==> src/rtl/tt_uio_arbiter.sv <==
// Two-requester round-robin burst arbiter that shares the 8-bit uio bidirectional pins.
// Optional macro UIO_ARB_TURNAROUND_EN inserts a one-cycle TURN state on a bus direction change.
module tt_uio_arbiter #(
   parameter int LW = 4
) (
   input  logic          clk,
   input  logic          rst,
   input  logic          ena,
   input  logic [1:0]    req,
   input  logic [1:0]    dir,
   input  logic [LW-1:0] len0,
   input  logic [LW-1:0] len1,
   input  logic [7:0]    wdata0,
   input  logic [7:0]    wdata1,
   input  logic [7:0]    uio_in,
   output logic [7:0]    uio_out,
   output logic [7:0]    uio_oe,
   output logic [1:0]    gnt,
   output logic [1:0]    beat,
   output logic [7:0]    rdata,
   output logic          rvalid,
   output logic [1:0]    done,
   output logic          busy
);

`ifdef UIO_ARB_TURNAROUND_EN
   typedef enum logic [1:0] {ST_IDLE = 2'd0, ST_TURN = 2'd1, ST_BURST = 2'd2} state_t;
`else
   typedef enum logic [1:0] {ST_IDLE = 2'd0, ST_BURST = 2'd2} state_t;
`endif

   state_t        r_state;
   state_t        w_next;
   logic [1:0]    r_gnt;
   logic          r_dir;
   logic [LW-1:0] r_cnt;
   logic          r_ptr;
   logic [7:0]    r_rdata;
   logic          r_rvalid;
   logic [1:0]    r_done;
   logic          w_win;
   logic          w_in_burst;
   logic          w_drive;
`ifdef UIO_ARB_TURNAROUND_EN
   logic          r_lastdir;
`endif

   // Round-robin winner: a lone requester wins outright, a tie goes to the pointer holder.
   always_comb begin
      w_win = r_ptr;
      case (req)
         2'b01:   w_win = 1'b0;
         2'b10:   w_win = 1'b1;
         2'b11:   w_win = r_ptr;
         default: w_win = r_ptr;
      endcase
   end

   // Next-state logic.
   always_comb begin
      w_next = r_state;
      case (r_state)
         ST_IDLE: begin
            if (req != 2'b00) begin
`ifdef UIO_ARB_TURNAROUND_EN
               if (dir[w_win] != r_lastdir) begin
                  w_next = ST_TURN;
               end else begin
                  w_next = ST_BURST;
               end
`else
               w_next = ST_BURST;
`endif
            end else begin
               w_next = ST_IDLE;
            end
         end
`ifdef UIO_ARB_TURNAROUND_EN
         ST_TURN: w_next = ST_BURST;
`endif
         ST_BURST: begin
            if (r_cnt == {LW{1'b0}}) begin
               w_next = ST_IDLE;
            end else begin
               w_next = ST_BURST;
            end
         end
         default: w_next = ST_IDLE;
      endcase
   end

   // State register; ena low freezes it.
   always_ff @(posedge clk) begin
      if (rst) begin
         r_state <= ST_IDLE;
      end else if (ena) begin
         r_state <= w_next;
      end
   end

   // Grant capture, beat counter, read sampling and completion pulses.
   always_ff @(posedge clk) begin
      if (rst) begin
         r_gnt    <= 2'b00;
         r_dir    <= 1'b0;
         r_cnt    <= {LW{1'b0}};
         r_ptr    <= 1'b0;
         r_rdata  <= 8'h00;
         r_rvalid <= 1'b0;
         r_done   <= 2'b00;
      end else if (ena) begin
         r_rvalid <= 1'b0;
         r_done   <= 2'b00;
         case (r_state)
            ST_IDLE: begin
               if (req != 2'b00) begin
                  r_gnt <= w_win ? 2'b10 : 2'b01;
                  r_dir <= dir[w_win];
                  r_cnt <= w_win ? len1 : len0;
                  r_ptr <= ~w_win;
               end
            end
            ST_BURST: begin
               if (!r_dir) begin
                  r_rdata  <= uio_in;
                  r_rvalid <= 1'b1;
               end
               if (r_cnt == {LW{1'b0}}) begin
                  r_done <= r_gnt;
                  r_gnt  <= 2'b00;
               end else begin
                  r_cnt <= r_cnt - LW'(1);
               end
            end
            default: ;
         endcase
      end
   end

`ifdef UIO_ARB_TURNAROUND_EN
   // Leaving TURN is the only entry to BURST that can change the bus direction.
   always_ff @(posedge clk) begin
      if (rst) begin
         r_lastdir <= 1'b0;
      end else if (ena && (r_state == ST_TURN)) begin
         r_lastdir <= r_dir;
      end
   end
`endif

   assign w_in_burst = (r_state == ST_BURST);
   assign w_drive    = w_in_burst && r_dir;
   assign gnt        = r_gnt;
   assign busy       = (r_state != ST_IDLE);
   assign beat       = (w_in_burst && ena) ? r_gnt : 2'b00;
   assign uio_oe     = w_drive ? 8'hFF : 8'h00;
   assign uio_out    = w_drive ? (r_gnt[1] ? wdata1 : wdata0) : 8'h00;
   assign rdata      = r_rdata;
   assign rvalid     = r_rvalid & ena;
   assign done       = r_done & {2{ena}};

endmodule

==> config.mk <==
export PLATFORM = asap7
export DESIGN_NAME = tt_uio_arbiter
export DESIGN_NICKNAME = d
export VERILOG_FILES = /design/src/rtl/tt_uio_arbiter.sv
export SDC_FILE = /design/constraint.sdc
export NUM_CORES = 1
export LEC_CHECK = 0
export ABC_CLOCK_PERIOD_IN_PS = 250
export BUFFER_PORTS_ARGS = -buffer_cell BUFx4_ASAP7_75t_R
export CAP_MARGIN = 20
export CORE_AREA = 2 2 9.6 9.8
export CORNER = TC
export DETAILED_ROUTE_END_ITERATION = 16
export DIE_AREA = 0 0 11.6 11.8
export GPL_ROUTABILITY_DRIVEN = 0
export GPL_TIMING_DRIVEN = 0
export PLACE_DENSITY = 0.68
export SLEW_MARGIN = 20
export SYNTH_ARGS = -nofsm -noshare
export SYNTH_HDL_FRONTEND = slang
export SYNTH_SLANG_ARGS = --single-unit
==> constraint.sdc <==
# times in ps, capacitances in fF
create_clock -name clk -period 250 [get_ports clk]
set_input_delay 25 -clock clk [delete_from_list [all_inputs] [get_ports clk]]
set_output_delay 25 -clock clk [all_outputs]
set_load 5 [all_outputs]
==> metrics.txt, run 1 <==
total track usage 0.0463; Final WS setup -2.66 ps; DR iter-0 viols 39; # clock sinks 20; H-tree Lvls 1; Avg WL per Cell 1.76 um; Final Hold Vio Count 0; pin count of the biggest net entering global routing 13; clk root buf BUFx2; Rel. slew slack 0.825; Layout Skew 4.30 ps; M4 GRT Util 0.0240; hold path cells 3; Synth area leader DFFHQNx1; depth of the most critical reg-to-reg path 6; Primary FF master, synth DFFHQNx1; FFs w/ async S/R, synth 0; number of global-route vias before repair 1593; R2R Setup Slk 9 ps; CP endpoint kind output pin; M2 wire length 181 um; post-synthesis cell type count 30; failing checks setup timing; Critical Path RT 225 ps; PD cells 9140 nW/um^2; Avg Cell Area, Syn 0.116 sq um; drt total wl 525 um; Util after Layout 0.519; top post-synthesis cells by area DFFHQNx1 30%, AND2x2 10%, OA211x2 9.7%; initial core utilization 0.338; largest fanout on the critical path 7; Die Wd 11.6 um; core area 56.7 sq um; ANT cells 0; Tcrit/Tclk final 1.01; CTS tree done; crit path from gnt[1]; Fillers 310; Final Net Count 283; Max Cap Violations 0; CP arrival 228 ps; Antenna Nets Post-Route 0; first-pass detailed-route iteration total 2; outcome finished with violations; Area growth syn-to-layout 53.4%; worst hold-check path type input port to flop; M2 Use GR 0.0894; Post-Syn Area 19.2 sq um; Total Die Area 137 sq um; #FFs+latches synth 20; Worst-path clk slew 38 ps; IO Count 71; Hold Path Origin ena; Seq/Total Area, Yosys 0.304; critical path startpoint category flop; Via density 5.58; Clk Latency, worst-skew pair 48 ps; xor and xnor fraction of the mapped netlist area 0.00835; crit path time final 253 ps; YS warnings 1; Mapped Cells 166; top cell type's share of synthesized area 0.304; gr busiest metal M2; CP Class flop to output pin; Std-Cell Rows 28; M4 routed WL 49 um; simple-gate portion of the synthesized area 0.270; Mapped Nets 205; worst-case clock buffer depth 2; Final Power 0.000269 W; Setup-failing EPs final 7; number of remaining DRC errors 0; via count 1669; height of the chip 11.8 um; hpwl dp 431 um; worst r2r dst r_cnt[1]; Max Freq 3.96 GHz; leakage 32.2 nW; CTS buffer count 3; post-synthesis adder-cell area fraction 0.0137; Tightest Pin Transition 56.0 ps; Buffers on Ports 67; Synth top cells by count 22 x AND2x2, 22 x INVx1, 20 x DFFHQNx1; M3 Usage GRT 0.0878; WHS Endpoint r_state[1]; share of cells above drive strength 1 0.609; wire length on M3 232 um; first-pass GRT wire length 820 um; final max-slew violation count 0; GRT overflow 0; complex-gate fraction of the synthesized area 0.265; RSZ-0062 raised after global routing yes; largest family of logic cells by synthesized area simple AND/OR/NAND/NOR gates; RR Startpoint r_state[1]; Peak VDD IR 2690 uV
==> cells by family (layout without fill, tap and decap cells) <==
group / count (synthesis) / count (layout)
and+or+nand+nor: 58 / 59
AOI/OAI and AO/OA: 43 / 43
buffers and inverters: 42 / 118
DFF: 20 / 20
adders and majority gates: 2 / 2
xor gates and xnor gates: 1 / 1
==> placed cells by master, fill, tap and decap left out, drive strengths merged <==
cell type,instances
AOI211,1
OR2,2
OA31,1
MAJ,2
AO211,1
AND2,22
NOR2,6
OAI21,1
NAND2,11
AND3,5
AO21,10
OR5,1
OA21,3
OR3,10
AO22,1
XNOR2,1
NOR3,1
AO222,1
AOI22,2
DFFHQN,20
AND4,1
BUF,93
AO32,2
OA211,16
AOI21,4
INV,25
==> critical path, cell delays in order, from the launching register on <==
cell and delay, ps:
DFFHQNx1 55, BUFx3 24, BUFx6f 19, AND2x2 20, AO21x1 21, AND2x2 20, BUFx6f 19
==> final cells by class <==
class                      count  area (sq um)  share of cell area
clock buffer                   3         0.219             0.00743
multi-input combinational    105          10.9               0.370
tap                           56          1.63              0.0554
inverter                      24          1.14              0.0386
sequential                    20          5.85               0.199
timing repair buffer          73          7.89               0.268
buffer                        17          1.75              0.0594
clock inverter                 1        0.0729             0.00248
==> sequential cells by signal, summed over array words and instances (netlist names) <==
signal    count
rdata         8
r_cnt         4
r_rvalid      1
r_state       1
gnt           2
r_ptr         1
r_dir         1
r_done        2
==> worst max path at each step <==
stage,end,slack (ps),cells after the start
finish,uio_out[5],-3,6
global route,uio_out[3],-12,6
CTS,uio_out[5],-3,6
detailed placement,uio_out[4],-17,4
global placement,uio_out[4],-15,4
floorplan,r_cnt[1],31,5
==> through the flow <==
stage | setup slack (ps) | cells | area, sq um | setup TNS [ps] | hold WS [ps]
after floorplan | 30.6 | 166 | 19.2 | 0 | 41.2
after global placement | -15.4 | 289 | 27.7 | -218 | 54.5
after detailed placement | -16.7 | 289 | 27.7 | -235 | 55.1
after CTS | -3.18 | 297 | 29.0 | -20.6 | 0.185
after global routing | -12.3 | 299 | 29.5 | -82.9 | 1.35
final | -2.66 | 299 | 29.5 | -15.3 | 0.945
==> timing repair <==
item                       CTS  global route
hold buffers                 1             0
setup buffers                2             3
resized for setup           24            18
cloned                       1             0
setup endpoints to repair   17            18
hold endpoints to repair     7             0
pin swaps                    1             0
==> metal layers <==
metal,up-vias,share of wire
M7,-,0
M6,0,0
M5,0,0.12
M4,56,0.093
M3,109,0.44
M2,799,0.34
M1,705,-
==> power by group <==
group	switching [W]	total, W	internal, W
Sequential	0.00000720	0.000112	0.000105
Combinational	0.0000480	0.000111	0.0000628
Clock	0.0000323	0.0000465	0.0000142
Note: power is estimated with default switching activity, not from simulation.
==> run 2, diff against run 1 <==
ABC_CLOCK_PERIOD_IN_PS = 310   (was 250)
CORE_AREA = 1 1 8.6 8.8   (was 2 2 9.6 9.8)
DIE_AREA = 0 0 9.6 9.8   (was 0 0 11.6 11.8)
clock period = 310 ps   (was 250 ps; I/O delays follow)
==> metrics.txt, run 2 (same netlist as run 1, synthesis figures left out) <==
final max-slew violation count 0 (unchanged); Max Freq 3.45 GHz; Via density 5.56 (was 5.58); RSZ-0062 raised after global routing no (was yes); Final Hold Vio Count 0 (unchanged); placed inst area 27.7 sq um (unchanged); Max Cap Violations 0 (unchanged); # clock sinks 20 (unchanged); GRT overflow 0 (unchanged); Layout Cells excl Fill 292 (was 299); largest fanout on the critical path 10 (was 7); Tcrit/Tclk final 0.935; Top Metal Used M5 (unchanged); Critical Path RT 279 ps (was 225 ps); Crit-path slowest cell DFFHQNx1 (unchanged); height of the chip 9.80 um (was 11.8 um); CP Class flop to output pin (unchanged); H-tree Lvls 1 (unchanged); Final WS setup 20.3 ps (was -2.66 ps); number of remaining DRC errors 0 (unchanged); Crit path top cell by count BUFx2; drt total wl 434 um (was 525 um); Std-Cell Rows 28 (unchanged); Hold-fix buffers, CTS 0 (was 1); CP arrival 259 ps (was 228 ps); PD cells 7480 nW/um^2 (was 9140 nW/um^2); CP endpoint kind output pin (unchanged); Post-Place Worst Slack 37.9 ps (was -16.7 ps); number of global-route vias before repair 1594 (was 1593); Tightest Pin Transition 76.5 ps (was 56.0 ps); initial core utilization 0.336 (was 0.338); CP bufs+invs 4 (was 3); Fillers 337 (was 310); share of cells above drive strength 1 0.597 (was 0.609); wire length on M3 185 um (was 232 um); Critical Path, Cell by Cell BUFx2 > INVx1 > BUFx2 > AO21x1 > AND2x2 > BUFx4 (was BUFx3 > BUFx6f > AND2x2 > AO21x1 > AND2x2 > BUFx6f); delay-heaviest family, CP buffers and inverters (unchanged); CTS buffer count 3 (unchanged); worst hold slack 2.26 ps (was 0.945 ps); critical path startpoint category flop (unchanged); outcome finished, final reports clean (was finished with violations); Layout Cell Area excl Fill 28.0 sq um (was 29.5 sq um); CTS tree done (unchanged); clk root buf BUFx2 (unchanged); hpwl dp 364 um (was 431 um); Rel. slew slack 0.761 (was 0.825); M2 wire length 159 um (was 181 um); core area 57.2 sq um (was 56.7 sq um); Die Wd 9.60 um (was 11.6 um); first-pass GRT wire length 711 um (was 820 um); pin count of the biggest net entering global routing 17 (was 13); Setup-failing EPs final 0 (was 7); worst-case clock buffer depth 2 (unchanged); M4 routed WL 41 um (was 49 um); Worst-path clk slew 39 ps (was 38 ps); Avg WL per Cell 1.49 um (was 1.76 um); leakage 28.6 nW (was 32.2 nW); first-pass detailed-route iteration total 3 (was 2); Area growth syn-to-layout 45.6% (was 53.4%); IO Count 71 (unchanged); Buffers on Ports 67 (unchanged); Final Net Count 276 (was 283); CP max stage delay 55 ps (about the same); DP Cell Count 289 (unchanged); crit path time final 290 ps; Layout Skew 4.51 ps (was 4.30 ps); final setup TNS 0 ps (was -15.3 ps); Peak VDD IR 1940 uV (was 2690 uV); Clk Latency, worst-skew pair 48 ps (about the same); Antenna Nets Post-Route 0 (unchanged); max reg flops 8 (unchanged); DR iter-0 viols 32 (was 39); worst hold-check path type input port to flop (unchanged); most frequent cells in the layout 67 x BUFx4, 22 x INVx1, 22 x AND2x2 (was 52 x BUFx4, 22 x INVx1, 22 x AND2x2); via count 1623 (was 1669); total track usage 0.0590 (was 0.0463); most common cell after layout, fill and taps aside BUFx4 (unchanged); ANT cells 0 (unchanged); Total Die Area 94.1 sq um (was 137 sq um)
-- run 2: report_power, final --
part | switching (W) | internal, W | total (W)
clock network | 0.0000252 | 0.0000114 | 0.0000366
logic | 0.0000350 | 0.0000462 | 0.0000812
registers | 0.00000706 | 0.0000844 | 0.0000915
-- run 2: what timing repair did --
| action | CTS | global route |
|---|---|---|
| setup buffers | 0 | 0 |
| pin swaps | 0 | 1 |
| gates cloned | 0 | 0 |
| setup endpoints to repair | 16 | 16 |
| gates resized for setup | 1 | 1 |
| hold endpoints to repair | 0 | 0 |
-- run 2: layout make-up --
cell class | instances | area (sq um) | area share
multi-input combinational | 104 | 10.8 | 0.385
timing repair buffer | 67 | 6.84 | 0.245
sequential | 20 | 5.85 | 0.209
tap | 56 | 1.63 | 0.0584
buffer | 17 | 1.49 | 0.0532
inverter | 24 | 1.11 | 0.0396
clock buffer | 3 | 0.219 | 0.00782
clock inverter | 1 | 0.0729 | 0.00261
-- run 2: final timing paths --
kind | cells after the start | startpoint | slack, ps | to
setup / recovery | 6 | gnt[1] | 20 | uio_out[1]
hold / removal | 2 | rst | 2 | r_cnt[1]
hold reg to reg | 3 | r_done[1] | 62 | r_done[1]
setup reg to reg | 5 | r_state[1] | 48 | r_cnt[1]
-- run 2: stage by stage --
stage                     utilization  power [W]
final                           0.489   0.000209
after global routing            0.489   0.000216
after CTS                       0.490   0.000211
after detailed placement        0.484   0.000177
after global placement          0.484   0.000176
after floorplan                     -   0.000151
-- run 2: routing by layer --
metal / track usage / up-vias
M5: 0.0348 / 0
M4: 0.0282 / 54
M6: 0 / 0
M2: 0.119 / 785
M7: 0 / -
M1: - / 690
M3: 0.109 / 94
==> run 3, diff against run 2 <==
CORE_AREA = 1 1 7.2 10.4   (was 1 1 8.6 8.8)
DIE_AREA = 0 0 8.2 11.4   (was 0 0 9.6 9.8)
PLACE_DENSITY = 0.69   (was 0.68)
==> metrics.txt, run 3 (same netlist as run 1, synthesis figures left out) <==
most frequent cells in the layout 67 x BUFx4, 22 x INVx1, 22 x AND2x2 (unchanged); height of the chip 11.4 um (was 9.80 um); Max Cap Violations 0 (unchanged); # clock sinks 20 (unchanged); Setup-failing EPs final 0 (unchanged); Final Net Count 276 (unchanged); Layout Skew 3.91 ps (was 4.51 ps); post-CTS setup-driven buffer insertion count 0 (unchanged); number of global-route vias before repair 1621 (was 1594); CTS tree done (unchanged); PD cells 7490 nW/um^2 (was 7480 nW/um^2); Std-Cell Rows 34 (was 28); worst-case clock buffer depth 2 (unchanged); Final Hold Vio Count 0 (unchanged); max reg flops 8 (unchanged); Util after Layout 0.502 (was 0.489); Total Die Area 93.5 sq um (was 94.1 sq um); Clk Latency, worst-skew pair 47 ps (was 48 ps); most common cell after layout, fill and taps aside BUFx4 (unchanged); Max Freq 3.48 GHz (was 3.45 GHz); RSZ-0062 raised after global routing no (unchanged); Area growth syn-to-layout 47.7% (was 45.6%); Worst-path clk slew 34 ps (was 39 ps); share of cells above drive strength 1 0.597 (unchanged); pin count of the biggest net entering global routing 17 (unchanged); wire length on M3 206 um (was 185 um); Top Metal Used M5 (unchanged); hpwl dp 360 um (was 364 um); worst hold-check path type input port to flop (unchanged); crit path time final 287 ps (was 290 ps); via count 1627 (was 1623); leakage 28.7 nW (was 28.6 nW); DR iter-0 viols 27 (was 32); number of remaining DRC errors 0 (unchanged); largest fanout on the critical path 10 (unchanged); Critical Path RT 279 ps (about the same); hold path cells 2 (unchanged); total track usage 0.0576 (was 0.0590); first-pass detailed-route iteration total 3 (unchanged); final max-slew violation count 0 (unchanged); Fillers 320 (was 337); Tcrit/Tclk final 0.926 (was 0.935); first-pass GRT wire length 697 um (was 711 um); Buffers on Ports 67 (unchanged); GRT overflow 0 (unchanged); outcome finished, final reports clean (unchanged); ANT cells 0 (unchanged); critical path startpoint category flop (unchanged); Hold-fix buffers, CTS 0 (unchanged); IO Count 71 (unchanged); Avg WL per Cell 1.41 um (was 1.49 um); Via density 5.35 (was 5.56); Peak VDD IR 1440 uV (was 1940 uV); drt total wl 430 um (was 434 um); CTS buffer count 3 (unchanged); initial core utilization 0.340 (was 0.336); H-tree Lvls 1 (unchanged); Die Wd 8.20 um (was 9.60 um); Rel. slew slack 0.751 (was 0.761); CP endpoint kind output pin (unchanged); CP Class flop to output pin (unchanged); Tightest Pin Transition 79.8 ps (was 76.5 ps); core area 56.5 sq um (was 57.2 sq um); depth of the most critical reg-to-reg path 5 (unchanged); CP arrival 256 ps (was 259 ps); clk root buf BUFx2 (unchanged); M2 wire length 140 um (was 159 um); final setup TNS 0 ps (unchanged); M4 routed WL 33 um (was 41 um); Antenna Nets Post-Route 0 (unchanged)
-- run 3: cell types whose count changed in the layout (fill, tap and decap cells not counted), sizes merged --
cell / delta
INV: -1
BUF: +1
-- run 3: worst paths after layout --
check        slack (ps)    endpoint  startpoint
min                   5      gnt[1]         rst
max                  23  uio_out[6]      gnt[1]
min reg2reg          63   r_done[1]   r_done[1]
max reg2reg          48    r_cnt[1]  r_state[1]
-- run 3: cell type report --
cell class                 count  area [sq um]  share of cell area
buffer                        17          1.49              0.0524
clock buffer                   4         0.335              0.0118
inverter                      24          1.11              0.0391
multi-input combinational    104          10.8               0.379
sequential                    20          5.85               0.206
tap                           68          1.98              0.0699
timing repair buffer          67          6.84               0.241
-- run 3: repair_timing --
| item | CTS | global route |
|---|---|---|
| gates cloned | 0 | 0 |
| gates resized for setup | 1 | 1 |
| pin swaps | 0 | 0 |
| endpoints found under the hold margin | 0 | 0 |
| setup endpoints to repair | 16 | 16 |
-- run 3: critical path, cell delays in order (launching register included) --
cell and delay (ps):
DFFHQNx1 55, BUFx2 31, INVx1 14, BUFx2 33
AO21x1 26, AND2x2 19, BUFx4 30
-- run 3: power by group --
part | internal, W | leakage, nW | switching, W | total [W]
sequential | 0.0000845 | 4.52 | 0.00000711 | 0.0000916
clock | 0.0000159 | 0.341 | 0.0000238 | 0.0000397
combinational | 0.0000462 | 23.8 | 0.0000350 | 0.0000812
total | 0.000147 | 28.7 | 0.0000660 | 0.000213
-- run 3: per-layer routing --
metal | track usage | vias up
M1 | - | 690
M2 | 0.0978 | 806
M3 | 0.119 | 83
M4 | 0.0230 | 48
M5 | 0.0424 | 0
M6 | 0 | 0
M7 | 0 | -
-- run 3: stage by stage --
stage	cells	setup slack, ps	total power, W	hold WS (ps)	cell area (sq um)
after detailed placement	301	37.9	0.000177	61.2	28.0
after global routing	304	7.61	0.000219	4.57	28.4
after floorplan	166	85.9	0.000151	47.2	19.2
after global placement	301	36.6	0.000176	61.4	28.0
after CTS	305	0.861	0.000215	4.48	28.4
final	304	22.9	0.000213	5.14	28.4
